<file path="src/rtl/transfer_sequencer.sv">
// transfer_sequencer: bit/word timing counters, sign-time decode and the
// transfer FSM that holds TR across a commanded drum-word span, then emits a
// one-clock RC so the gate logic clears IS before the next command.
module transfer_sequencer #(
  parameter int unsigned WORDS = 108,
  parameter int unsigned BITS  = 29
) (
  input  logic       CLOCK,
  input  logic       rst,
  input  logic       BT,
  input  logic       HALT,
  input  logic       CMD_VALID,
  input  logic [6:0] CMD_T,
  input  logic       CMD_DEFER,
  input  logic       CMD_DP,
  output logic       CMD_READY,
  output logic       CMD_ERR,
  output logic       TS,
  output logic       TR,
  output logic       RC,
  output logic [4:0] BIT_T,
  output logic [6:0] WORD_T
);

  localparam logic [4:0] BitLast  = 5'(BITS - 1);
  localparam logic [6:0] WordLast = 7'(WORDS - 1);

  typedef enum logic [1:0] {StIdle, StWait, StXfer, StDone} state_e;

  // Timing counters
  logic [4:0] bit_q;
  logic [6:0] word_q;

  // Transfer FSM state and latched command
  state_e     state_q;
  logic [6:0] t_q;
  logic       defer_q;
  logic       dp_q;
  logic [6:0] last_q;
  logic       tr_q;
  logic       rc_q;
  logic       err_q;

  // Decoded helpers
  logic       boundary;
  logic [6:0] word_nxt;
  logic [6:0] t_even;
  logic [6:0] last_imm;
  logic [6:0] last_dp;
  logic [6:0] last_sel;
  logic       start_hit;
  logic       cmd_in_range;

  assign boundary     = BT && (bit_q == BitLast);
  assign word_nxt     = (word_q == WordLast) ? 7'd0 : word_q + 7'd1;
  assign t_even       = {t_q[6:1], 1'b0};
  // Immediate spans end on the word before T; when the start word equals T
  // this makes last = start-1, i.e. the first match is one full revolution on.
  assign last_imm     = (t_q == 7'd0) ? WordLast : t_q - 7'd1;
  assign last_dp      = (t_even == WordLast) ? 7'd0 : t_even + 7'd1;
  assign cmd_in_range = 32'(CMD_T) < WORDS;

  // Start condition and last word for the latched command
  always_comb begin
    start_hit = 1'b0;
    last_sel  = t_q;
    if (!defer_q) begin
      start_hit = 1'b1;
      last_sel  = last_imm;
    end else if (dp_q) begin
      start_hit = (word_nxt == t_even);
      last_sel  = last_dp;
    end else begin
      start_hit = (word_nxt == t_q);
      last_sel  = t_q;
    end
  end

  // Bit and word counters advance only on bit-time strobes
  always_ff @(posedge CLOCK) begin
    if (rst) begin
      bit_q  <= 5'd0;
      word_q <= 7'd0;
    end else if (BT) begin
      if (bit_q == BitLast) begin
        bit_q  <= 5'd0;
        word_q <= word_nxt;
      end else begin
        bit_q <= bit_q + 5'd1;
      end
    end
  end

  // Transfer FSM with registered TR / RC / CMD_ERR
  always_ff @(posedge CLOCK) begin
    if (rst) begin
      state_q <= StIdle;
      t_q     <= 7'd0;
      defer_q <= 1'b0;
      dp_q    <= 1'b0;
      last_q  <= 7'd0;
      tr_q    <= 1'b0;
      rc_q    <= 1'b0;
      err_q   <= 1'b0;
    end else begin
      err_q <= 1'b0;
      rc_q  <= 1'b0;
      unique case (state_q)
        StIdle: begin
          if (CMD_VALID && !HALT) begin
            if (cmd_in_range) begin
              t_q     <= CMD_T;
              defer_q <= CMD_DEFER;
              dp_q    <= CMD_DP;
              state_q <= StWait;
            end else begin
              err_q <= 1'b1;
            end
          end
        end
        StWait: begin
          if (boundary && !HALT && start_hit) begin
            tr_q    <= 1'b1;
            last_q  <= last_sel;
            state_q <= StXfer;
          end
        end
        StXfer: begin
          // HALT deliberately ignored: a started transfer always completes
          if (boundary && (word_q == last_q)) begin
            tr_q    <= 1'b0;
            rc_q    <= 1'b1;
            state_q <= StDone;
          end
        end
        StDone: begin
          state_q <= StIdle;
        end
        default: begin
          state_q <= StIdle;
        end
      endcase
    end
  end

  assign CMD_READY = (state_q == StIdle) && !HALT;
  assign CMD_ERR   = err_q;
  assign TS        = (bit_q == 5'd0);
  assign TR        = tr_q;
  assign RC        = rc_q;
  assign BIT_T     = bit_q;
  assign WORD_T    = word_q;

  // TR and RC are pure functions of the FSM state by construction
  tr_matches_state : assert property (@(posedge CLOCK) tr_q == (state_q == StXfer));
  rc_matches_state : assert property (@(posedge CLOCK) rc_q == (state_q == StDone));

endmodule
</file>
<file path="config.mk">
export PLATFORM = asap7
export DESIGN_NAME = transfer_sequencer
export DESIGN_NICKNAME = d
export VERILOG_FILES = /design/src/rtl/transfer_sequencer.sv
export SDC_FILE = /design/constraint.sdc
export NUM_CORES = 1
export LEC_CHECK = 0
export BUFFER_PORTS_ARGS = -buffer_cell BUFx2_ASAP7_75t_R
export CAP_MARGIN = 20
export CORE_ASPECT_RATIO = 0.9
export CORE_MARGIN = 1
export CORE_UTILIZATION = 55
export CORNER = TC
export CTS_CLUSTER_SIZE = 28
export DETAILED_ROUTE_END_ITERATION = 8
export PLACE_DENSITY = 0.78
export SLEW_MARGIN = 20
export SYNTH_ARGS = -nofsm -noshare
export SYNTH_HDL_FRONTEND = slang
export SYNTH_SLANG_ARGS = --single-unit
</file>
<file path="constraint.sdc">
# times in ps, capacitances in fF
create_clock -name CLOCK -period 479 [get_ports CLOCK]
set_input_delay 47.9 -clock CLOCK [delete_from_list [all_inputs] [get_ports CLOCK]]
set_output_delay 47.9 -clock CLOCK [all_outputs]
set_load 5 [all_outputs]
</file>
Yosys cells after proc, flatten, opt, wreduce, memory -nomap -nowiden --
Index checks and enable logic that the tools add are counted.
Cells by class: $add $sub $neg 4, $lt $le $gt $ge 1, equal/unequal tests 12, multiplexer cells 17, bitwise gates (word level) 3, reduce and logical (&&, ||, !) cells 18
Operator list (number):
- $mux W7 | 4
- $eq A7 B7 Y1 | 3
- $add A7 B1 Y7 const B | 2
- $mux W2 | 4
- $ne A2 B2 Y1 const B | 4
- $pmux W2 S4 | 1
- $eq A7 B7 Y1 const B | 1
- $logic_not A7 Y1 | 1
- $lt A7 B7 Y1 const B | 1
- $sub A7 B1 Y7 const B | 1
- $logic_and A1 B1 Y1 | 6
- $mux W1 | 6
- $reduce_and A3 Y1 | 2
- $add A5 B1 Y5 const B | 1
- $eq A5 B5 Y1 const B | 1
- $logic_not A5 Y1 | 1
- $mux W5 | 1
- $eq A2 B2 Y1 const B | 2
- $reduce_and A2 Y1 | 2
- $reduce_and A4 Y1 | 1
- $not A1 Y1 | 3
- $reduce_or A3 Y1 | 1
- $eq A2 B1 Y1 const B | 1
- $logic_not A2 Y1 | 1
- 4 further kinds | 4
Storage, ports and cells: bits in registers 33, input bits 14, output and inout port bits 17, word-level logic and storage cells 65

Logic depth before layout (Yosys ltp) --
Gate-level depths: netlist (run 1).
word-level depth 8, gate-level depth with buffers 8, mapped depth without buffers 7

Least setup slack after synthesis (run 1) --
No wires, ideal clock.
path type register to register, from register word_q[1], in the netlist WORD_T[1], to register last_q[2], arrival 336.2 ps, slack 122.5 ps, cell stages (with the launch flop) 9, buffers on the path 1, period minus slack after synthesis 356.5 ps, path through DFFHQNx1 > BUFx4f > OR5x2 > XNOR2x1 > OR3x1 > AO221x1 > OA31x2 > NOR2x1 > OA211x2
Between the ends: cells in the longest elaborated chain, start to end 7, elaborated cells on any way between the ends 9, classes of those cells add/sub: 1; eq/ne: 3; mux: 3; reduce/logical: 2
Ends and longest elaborated chain:
- start: declaration | RTL line 32 | logic [6:0] word_q;
- start signal: assignment | RTL line 87 | word_q <= word_nxt;
- $add A7 B1 Y7 or $eq A7 B7 Y1 (tied branches) | RTL line 55 | assign word_nxt = (word_q == WordLast) ? 7'd0 : word_q + 7'd1;
- $mux W7 * | RTL line 55
- $eq A7 B7 Y1, on equally long branches | RTL line 74, 71
- $mux W1 * | RTL line 70 | end else if (dp_q) begin
- $mux W1 * | RTL line 67 | if (!defer_q) begin
- $logic_and A1 B1 Y1 * | RTL line 122 | if (boundary && !HALT && start_hit) begin
- $reduce_and A2 Y1 (no source line) *
- end signal: assignment | RTL line 124 | last_q <= last_sel;
- end: declaration | RTL line 39 | logic [6:0] last_q;
Mark *: on every way between the ends. The rest lies on a longest branch, timed or not. A chain may end at the register's enable or synchronous reset.

Worst setup path in the final report (run 1) --
Same ends and word-level chain as after synthesis.

==> impl_metrics.env, run 1 <==
export IMPL_status="completed"
export IMPL_area_delta_synth_final_pct=11.8
export IMPL_max_freq_mhz=2600
export IMPL_cts_buffers=5
export IMPL_num_vias=2050
export IMPL_cts_resized=0
export IMPL_num_io_pins=31
export IMPL_register_area_sq_um=9.62
export IMPL_multiInputGateArea_sq_um=16.4
export IMPL_critPathRequiredTime_ps=518
export IMPL_synth_compound_area_share_pct=23.3
export IMPL_grt_max_degree=33
export IMPL_slew_headroom_pct=40.3
export IMPL_drc=0
export IMPL_fin_util_pct=65.4
export IMPL_die_w_microns=9.58
export IMPL_critPathBufInv=0
export IMPL_fp_coreArea_sq_um=48.6
export IMPL_grt_pass1_vias=1841
export IMPL_viasPerCell=6.72
export IMPL_synth_fa_ha_area_share_pct=0
export IMPL_maxCapViolCount=0
export IMPL_drive_gt1_share_pct=40.1
export IMPL_drt_iter0_drc=41
export IMPL_synth_cell_types=29
export IMPL_crit_arrival_ps=423
export IMPL_tritoncts="built"
export IMPL_timing_final_crit_share_pct=80.2
export IMPL_postSynthAreaPerCell_sq_um=0.124
export IMPL_cts_sinks=33
export IMPL_cp_cell_sequence="OR5x2 > XNOR2x1 > OR3x1 > AO221x1 > OA31x2 > NOR2x1 > OA211x2"
export IMPL_clk_pin_slew_ps=31
export IMPL_synth_seq_cells=33
export IMPL_leakagePower_nw=29.8
export IMPL_post_place_ws_ps=98.5
export IMPL_worst_setup_path_end_kind="flop"
export IMPL_cts_hold_buf=0
export IMPL_total_power_w=0.000162
export IMPL_crit_family="simple AND/OR/NAND/NOR gates"
export IMPL_grt_usage_pct=7.83
export IMPL_cts_setup_buffers=0
export IMPL_synth_fp_nets=244
export IMPL_gp_congestion=0.528
export IMPL_num_antenna_cells=0
export IMPL_worst_pin_slew_ps=191
export IMPL_holdCritPathClass="primary input to flop"
export IMPL_ir_worst_vdd_uv=1210
export IMPL_p_clk_share_pct=28.0
export IMPL_power_report_internal_total_w=0.000117
export IMPL_ant_nets=0
export IMPL_fillerInstances=281
export IMPL_yosys_warnings=1
export IMPL_slowest_delay_ps=81
export IMPL_p_sw_w=0.0000451
export IMPL_syn_inst=230
export IMPL_setup_viol=0
export IMPL_rows=24
export IMPL_final_setup_worst_slack_ps=95.0
export IMPL_overflow=0
export IMPL_fin_setup_tns_ps=0
export IMPL_grt_pass1_wl_microns=831
export IMPL_synth_xor_area_share_pct=9.63
export IMPL_holdWs_ps=12.8
export IMPL_power_density_nw_per_um2=5090
export IMPL_hold_viol=0
export IMPL_crit_path_start_kind="flop"
export IMPL_fin_skew_ps=4.68
export IMPL_routed_wl_microns=504
export IMPL_dieArea_sq_um=84.6
export IMPL_fin_crit_ps=384
export IMPL_die_y_microns=8.82
export IMPL_crit_path_top_delay_cell="DFFHQNx1"
export IMPL_initial_utilization_pct=58.5
export IMPL_cts_root_buf="BUFx2"
export IMPL_async_flop_share_pct=0
export IMPL_critical_path_class="flop to flop"
export IMPL_synthesis_area_sq_um=28.5
export IMPL_synth_comb_area_leader="simple AND/OR/NAND/NOR gates"
export IMPL_portBuffers=30
export IMPL_path_max_fanout=9
export IMPL_synth_simple_gate_area_share_pct=24.5
export IMPL_synth_yosys_seq_area_share_pct=33.8
export IMPL_cts_htree_levels=2
export IMPL_synthFlopType="DFFHQNx1"
export IMPL_dr_pass1_iters=4
export IMPL_slew_viol_final=0
export IMPL_switching_share_pct=27.9
export IMPL_clock_path_buffers=2
export IMPL_wl_per_cell_microns=1.65
export IMPL_clock_latency_ps=52
export IMPL_p_comb_share_pct=18.0
export IMPL_p_seq_share_pct=54.1
export IMPL_dp_hpwl_microns=388
export IMPL_final_nets=270
export IMPL_rsz0062_at_grt="false"
==> flip-flops by register name (all words and copies together) (netlist names) <==
register and flops:
BIT_T 5, CMD_ERR 1, RC 1, TR 1, WORD_T 7, defer_q 1, dp_q 1, last_q 7
state_q 2, t_q 7
==> power groups by stage <==
stage,Sequential [W],Clock (W),Combinational (W)
after floorplan,0.0000902,0,0.0000243
after global placement,0.0000911,0,0.0000290
after detailed placement,0.0000910,0,0.0000291
after CTS,0.0000875,0.0000456,0.0000292
after global routing,0.0000877,0.0000482,0.0000305
final,0.0000875,0.0000453,0.0000291
==> area by class of cell <==
cell class	count	share of cell area, %
multi-input cells	150	51.4
flip-flops and latches	33	30.2
repair buffers	31	7.15
inverters	35	4.81
well taps	48	4.40
clock buffers	7	1.74
clock inverters	1	0.229
==> stage by stage <==
| step | cells | instance area, sq um |
|---|---|---|
| 3_3_place_gp | 297 | 31.2 |
| 5_1_grt | 305 | 31.8 |
| 3_5_place_dp | 297 | 31.2 |
| 4_1_cts | 305 | 31.8 |
| 2_1_floorplan | 230 | 28.5 |
| 6_report | 305 | 31.8 |
==> cell usage in the layout (no fill, tap or decap) <==
cell type / synthesis / layout
BUFx2: 9 / 36
INVx1: 35 / 35
DFFHQNx1: 33 / 33
OA211x2: 19 / 19
AO21x1: 16 / 16
XNOR2x2: 14 / 14
AND3x1: 13 / 13
AND2x2: 12 / 12
OR3x1: 11 / 11
NOR2x1: 9 / 9
NAND2x1: 9 / 9
OA21x2: 8 / 8
OAI21x1: 6 / 6
OR4x1: 6 / 6
AND5x1: 4 / 4
OR2x2: 4 / 4
OA31x2: 3 / 3
AND4x1: 3 / 3
AOI21x1: 3 / 3
XOR2x2: 2 / 2
OR5x1: 2 / 2
OR5x2: 1 / 1
XNOR2x1: 1 / 1
AO221x1: 1 / 1
AOI221x1: 1 / 1
OA33x2: 1 / 1
NAND3x1: 1 / 1
BUFx4f: 1 / 1
INVx3: 0 / 1
BUFx3: 2 / 1
==> cell families (layout without fill, tap and decap cells) <==
kind of cell	Yosys count	in the layout
DFF	33	33
xor gates and xnor gates	17	17
and+or+nand+nor	75	75
AOI/OAI and AO/OA	58	58
buffers and inverters	47	74
==> synthesized netlist by cell type, types with 4 or more instances <==
master,count,area [sq um]
OA211x2,19,2.22
DFFHQNx1,33,9.62
OR4x1,6,0.612
NOR2x1,9,0.787
AO21x1,16,1.40
INVx1,35,1.53
BUFx2,9,0.656
AND2x2,12,1.05
OAI21x1,6,0.700
AND5x1,4,0.467
AND3x1,13,1.14
NAND2x1,9,0.787
XNOR2x2,14,2.25
OR2x2,4,0.350
OR3x1,11,0.962
OA21x2,8,0.816
==> worst paths after layout <==
kind                     startpoint                     end  slack (ps)  depth (start not counted)
max reg2reg  WORD_T[1]$_SDFFE_PP0P_  last_q[2]$_SDFFE_PP0P_          95                          7
min reg2reg   BIT_T[3]$_SDFFE_PP0P_   BIT_T[3]$_SDFFE_PP0P_          74                          2
max          WORD_T[1]$_SDFFE_PP0P_  last_q[2]$_SDFFE_PP0P_          95                          7
min                             rst  WORD_T[6]$_SDFFE_PP0P_          13                          2
==> layer usage <==
metal / track usage [%] / wire [microns]
M3: 13.9 / 227
M7: 0 / 0
M5: 2.75 / 19
M2: 18.3 / 209
M4: 3.37 / 47
M6: 0 / 0
No activity file was read; power rests on OpenSTA's default activity.
==> run 2: changes to the inputs <==
CORE_UTILIZATION = 52   (was 55)
clock period = 326 ps   (was 479 ps; I/O delays follow)
==> impl_metrics.env, run 2 (synthesis results as in run 1) <==
export IMPL_die_w_microns=9.80
export IMPL_grt_max_degree=19
export IMPL_tritoncts="built"
export IMPL_dieArea_sq_um=88.4
export IMPL_worst_setup_path_end_kind="flop"
export IMPL_timing_final_crit_share_pct=103
export IMPL_wl_per_cell_microns=1.68
export IMPL_crit_arrival_ps=385
export IMPL_cp_cell_sequence="OR5x2 > XNOR2x1 > OR3x1 > AO221x1 > OA31x2 > OR4x1 > OA211x2"
export IMPL_slew_viol_final=0
export IMPL_ant_nets=0
export IMPL_final_setup_worst_slack_ps=-9.02
export IMPL_area_delta_synth_final_pct=23.2
export IMPL_critical_path_class="flop to flop"
export IMPL_crit_path_top_delay_cell="OR5x2"
export IMPL_drive_gt1_share_pct=46.5
export IMPL_num_io_pins=31
export IMPL_maxCapViolCount=0
export IMPL_final_cell_count_no_fill=336
export IMPL_critPathRequiredTime_ps=376
export IMPL_mostFrequentLayoutCells="BUFx2 (38), INVx1 (35), DFFHQNx1 (33), BUFx3 (21), OA211x2 (19)"
export IMPL_path_max_fanout=6
export IMPL_post_place_ws_ps=-9.55
export IMPL_setup_viol=8
export IMPL_cts_htree_levels=2
export IMPL_slowest_delay_ps=68
export IMPL_grt_pass1_wl_microns=909
export IMPL_worst_pin_slew_ps=106
export IMPL_dpl_instance_area_sq_um=33.2
export IMPL_drt_iter0_drc=63
export IMPL_cts_buffers=5
export IMPL_cts_sinks=33
export IMPL_leakagePower_nw=36.1
export IMPL_hold_viol=0
export IMPL_fin_skew_ps=4.42
export IMPL_portBuffers=30
export IMPL_gp_congestion=0.537
export IMPL_max_freq_mhz=2980
export IMPL_num_antenna_cells=0
export IMPL_final_area_sq_um=35.1
export IMPL_fillerInstances=247
export IMPL_clk_pin_slew_ps=33
export IMPL_routed_wl_microns=563
export IMPL_die_y_microns=9.02
export IMPL_viasPerCell=6.68
export IMPL_initial_utilization_pct=54.6
export IMPL_slew_headroom_pct=66.8
export IMPL_num_vias=2245
export IMPL_hold_path_startpoint="CMD_DP"
export IMPL_fin_crit_ps=335
export IMPL_clock_latency_ps=53
export IMPL_clock_path_buffers=2
export IMPL_mostFrequentLayoutCell="BUFx2"
export IMPL_critPathBufInv=0
export IMPL_ir_worst_vdd_uv=2620
export IMPL_r2r_start="WORD_T[3]$_SDFFE_PP0P_"
export IMPL_power_density_nw_per_um2=7100
export IMPL_crit_family="simple AND/OR/NAND/NOR gates"
export IMPL_fp_coreArea_sq_um=52.1
export IMPL_grt_usage_pct=7.98
export IMPL_overflow=0
export IMPL_holdCritPathClass="primary input to flop"
export IMPL_dp_hpwl_microns=423
export IMPL_rows=25
export IMPL_rsz0062_at_grt="true"
export IMPL_crit_path_start_kind="flop"
export IMPL_dr_pass1_iters=4
export IMPL_status="complete, but fails checks"
export IMPL_cp_startpoint="WORD_T[3]$_SDFFE_PP0P_"
export IMPL_drc=0
export IMPL_total_power_w=0.000249
export IMPL_final_nets=299
export IMPL_grt_pass1_vias=2049
export IMPL_place_inst=319
export IMPL_violations="negative setup slack"
export IMPL_cts_root_buf="BUFx2"
-- run 2: cell count changes in the layout (fill, tap and decap cells not counted), sizes merged --
| cell | change |
|---|---|
| NOR2 | +1 |
| INV | +1 |
| OA31 | +1 |
| BUF | +26 |
-- run 2: path summary, 6_finish.rpt --
check | to | slack, ps | depth (start not counted)
max | state_q[0]$_SDFFE_PP0P_ | -9 | 7
min reg2reg | last_q[3]$_SDFFE_PP0P_ | 72 | 2
min | dp_q$_SDFFE_PP0P_ | 7 | 2
max reg2reg | state_q[0]$_SDFFE_PP0P_ | -9 | 7
-- run 2: final cells by class --
cell class / count / area [sq um] / area share, %
well taps: 50 / 1.46 / 4.16
flip-flops and latches: 33 / 9.62 / 27.5
clock inverters: 2 / 0.146 / 0.416
repair buffers: 58 / 4.83 / 13.8
multi-input cells: 152 / 16.9 / 48.2
inverters: 35 / 1.53 / 4.37
clock buffers: 6 / 0.569 / 1.62
-- run 2: metrics by stage --
stage	hold slack, ps	TNS [ps]	utilization (%)
final	6.53	-47.4	67.2
after global routing	4.67	-101	67.2
after floorplan	27.3	-114	-
after global placement	56.3	-10.9	63.6
after CTS	0.797	-21.6	66.8
after detailed placement	56.9	-21.5	63.6
-- run 2: power by group --
group          switching, W  internal, W  leakage, nW
combinational     0.0000214    0.0000246         28.0
sequential       0.00000475     0.000123         7.29
clock             0.0000439    0.0000309        0.801
total             0.0000701     0.000179         36.1
-- run 2: per-layer routing --
layer,track usage [%],wire length [microns]
M7,0,0
M4,3.00,61
M5,2.10,14
M3,16.1,276
M6,0,0
M2,17.4,210
-- run 2: worst reg2reg max path, delay by kind of cell (launching register included) --
kind / cells / stage delay [ps]
flip-flops: 1 / 61
XOR/XNOR: 1 / 28
AND/OR/NAND/NOR: 3 / 136
AO/OA/AOI/OAI: 3 / 108
-- run 2: repair_timing --
item                                    in CTS  in global routing
endpoints found under the setup margin       5                  9
setup buffers                                3                  1
pin swaps                                    7                  5
hold buffers                                 2                  1
gates resized for setup                      2                  2
cloned                                       2                  0
endpoints found under the hold margin        2                  1
==> run 3: changes to the inputs <==
SETUP_SLACK_MARGIN = 10.0   (was not set)
==> impl_metrics.env, run 3 (synthesis results as in run 1) <==
export IMPL_status="complete, but fails checks"
export IMPL_violations="negative setup slack"
export IMPL_cts_root_buf="BUFx2"
export IMPL_overflow=0
export IMPL_slew_headroom_pct=66.9
export IMPL_fin_crit_ps=336
export IMPL_r2r_end="state_q[0]$_SDFFE_PP0P_"
export IMPL_grt_max_degree=19
export IMPL_holdCritPathClass="primary input to flop"
export IMPL_gp_congestion=0.537
export IMPL_drc=0
export IMPL_holdWs_ps=6.75
export IMPL_dp_hpwl_microns=423
export IMPL_drive_gt1_share_pct=46.5
export IMPL_rsz0062_at_grt="true"
export IMPL_grt_pass1_vias=2049
export IMPL_leakagePower_nw=36.1
export IMPL_die_y_microns=9.02
export IMPL_num_vias=2261
export IMPL_reg2reg_depth=7
export IMPL_mostFrequentLayoutCells="BUFx2 (38), INVx1 (35), DFFHQNx1 (33), BUFx3 (21), OA211x2 (19)"
export IMPL_multiInputGateArea_sq_um=16.9
export IMPL_portBuffers=30
export IMPL_critPathRequiredTime_ps=376
export IMPL_timing_final_crit_share_pct=103
export IMPL_final_cell_count_no_fill=336
export IMPL_crit_path_start_kind="flop"
export IMPL_viasPerCell=6.73
export IMPL_dieArea_sq_um=88.4
export IMPL_r2r_start="WORD_T[3]$_SDFFE_PP0P_"
export IMPL_worst_setup_path_end_kind="flop"
export IMPL_crit_arrival_ps=387
export IMPL_worst_pin_slew_ps=106
export IMPL_place_inst=319
export IMPL_clock_latency_ps=53
export IMPL_grt_pass1_wl_microns=909
export IMPL_ir_worst_vdd_uv=2620
export IMPL_cp_startpoint="WORD_T[3]$_SDFFE_PP0P_"
export IMPL_fin_skew_ps=4.35
export IMPL_ant_nets=0
export IMPL_dr_pass1_iters=3
export IMPL_clock_path_buffers=2
export IMPL_tritoncts="built"
export IMPL_final_setup_worst_slack_ps=-10.3
export IMPL_setup_viol=8
export IMPL_r2r_slack_ps=-10
export IMPL_routed_wl_microns=564
export IMPL_initial_utilization_pct=54.6
export IMPL_drt_iter0_drc=70
export IMPL_critPathCapture="state_q[0]$_SDFFE_PP0P_"
export IMPL_critical_path_class="flop to flop"
export IMPL_power_density_nw_per_um2=7110
export IMPL_post_place_ws_ps=-9.55
export IMPL_path_max_fanout=6
export IMPL_die_w_microns=9.80
export IMPL_area_delta_synth_final_pct=23.2
export IMPL_maxCapViolCount=0
export IMPL_rows=25
export IMPL_fp_coreArea_sq_um=52.1
export IMPL_max_freq_mhz=2970
export IMPL_cts_buffers=5
export IMPL_register_area_sq_um=9.62
export IMPL_final_nets=299
export IMPL_num_antenna_cells=0
export IMPL_num_io_pins=31
export IMPL_cts_sinks=33
export IMPL_fillerInstances=247
export IMPL_wl_per_cell_microns=1.68
export IMPL_hold_viol=0
export IMPL_cts_htree_levels=2
export IMPL_fin_util_pct=67.2
export IMPL_mostFrequentLayoutCell="BUFx2"
export IMPL_slew_viol_final=0
export IMPL_grt_usage_pct=7.98
export IMPL_clk_pin_slew_ps=33
## run 3: cell counts in the layout (fill, tap and decap cells not counted)
No cell type changed its count.
## run 3: where the power goes
part / leakage [nW] / switching (W) / internal [W]
logic: 28.0 / 0.0000215 / 0.0000246
clock network: 0.801 / 0.0000439 / 0.0000310
registers: 7.29 / 0.00000475 / 0.000123
total: 36.1 / 0.0000701 / 0.000179
## run 3: metal layers
layer | GRT usage [%] | wire (microns) | vias to the layer above
M7 | 0 | 0 | -
M6 | 0 | 0 | 0
M5 | 2.10 | 16 | 0
M4 | 3.00 | 56 | 20
M3 | 16.1 | 274 | 126
M2 | 17.4 | 217 | 1209
M1 | - | - | 906
## run 3: through the flow
step | area, sq um | setup TNS (ps) | total power [W]
3_3_place_gp | 33.2 | -10.9 | 0.000176
6_report | 35.1 | -51.3 | 0.000249
5_1_grt | 35.1 | -100 | 0.000254
2_1_floorplan | 28.5 | -114 | 0.000168
3_5_place_dp | 33.2 | -21.5 | 0.000177
4_1_cts | 34.8 | -21.5 | 0.000248
## run 3: worst min path at each step
stage                        start  depth (start not counted)                      to
after floorplan                rst                          1  WORD_T[6]$_SDFFE_PP0P_
after global placement         rst                          2  WORD_T[6]$_SDFFE_PP0P_
after detailed placement       rst                          2  WORD_T[6]$_SDFFE_PP0P_
after CTS                 CMD_T[5]                          2      CMD_ERR$_SDFF_PP0_
after global routing      CMD_T[3]                          2     t_q[3]$_SDFFE_PP0P_
final                       CMD_DP                          2       dp_q$_SDFFE_PP0P_
## run 3: final cells by class
type	instances	area share (%)
clock inverters	2	0.416
flip-flops and latches	33	27.5
inverters	35	4.37
clock buffers	6	1.62
well taps	50	4.16
multi-input cells	152	48.2
repair buffers	58	13.8
## run 3: critical path, cell delays in order, from the launching register on
cell      delay, ps
DFFHQNx1         62
OR5x2            68
XNOR2x1          28
OR3x1            28
AO221x1          36
OA31x2           36
OR4x1            39
OA211x2          36
## run 3: repair_timing
item                                    4_1_cts  5_1_grt
endpoints found under the hold margin         2        1
pin swaps                                     8        5
endpoints found under the setup margin       10       10
setup buffers                                 3        1
gates cloned                                  2        0
gates resized for setup                       2        2
hold buffers                                  2        1
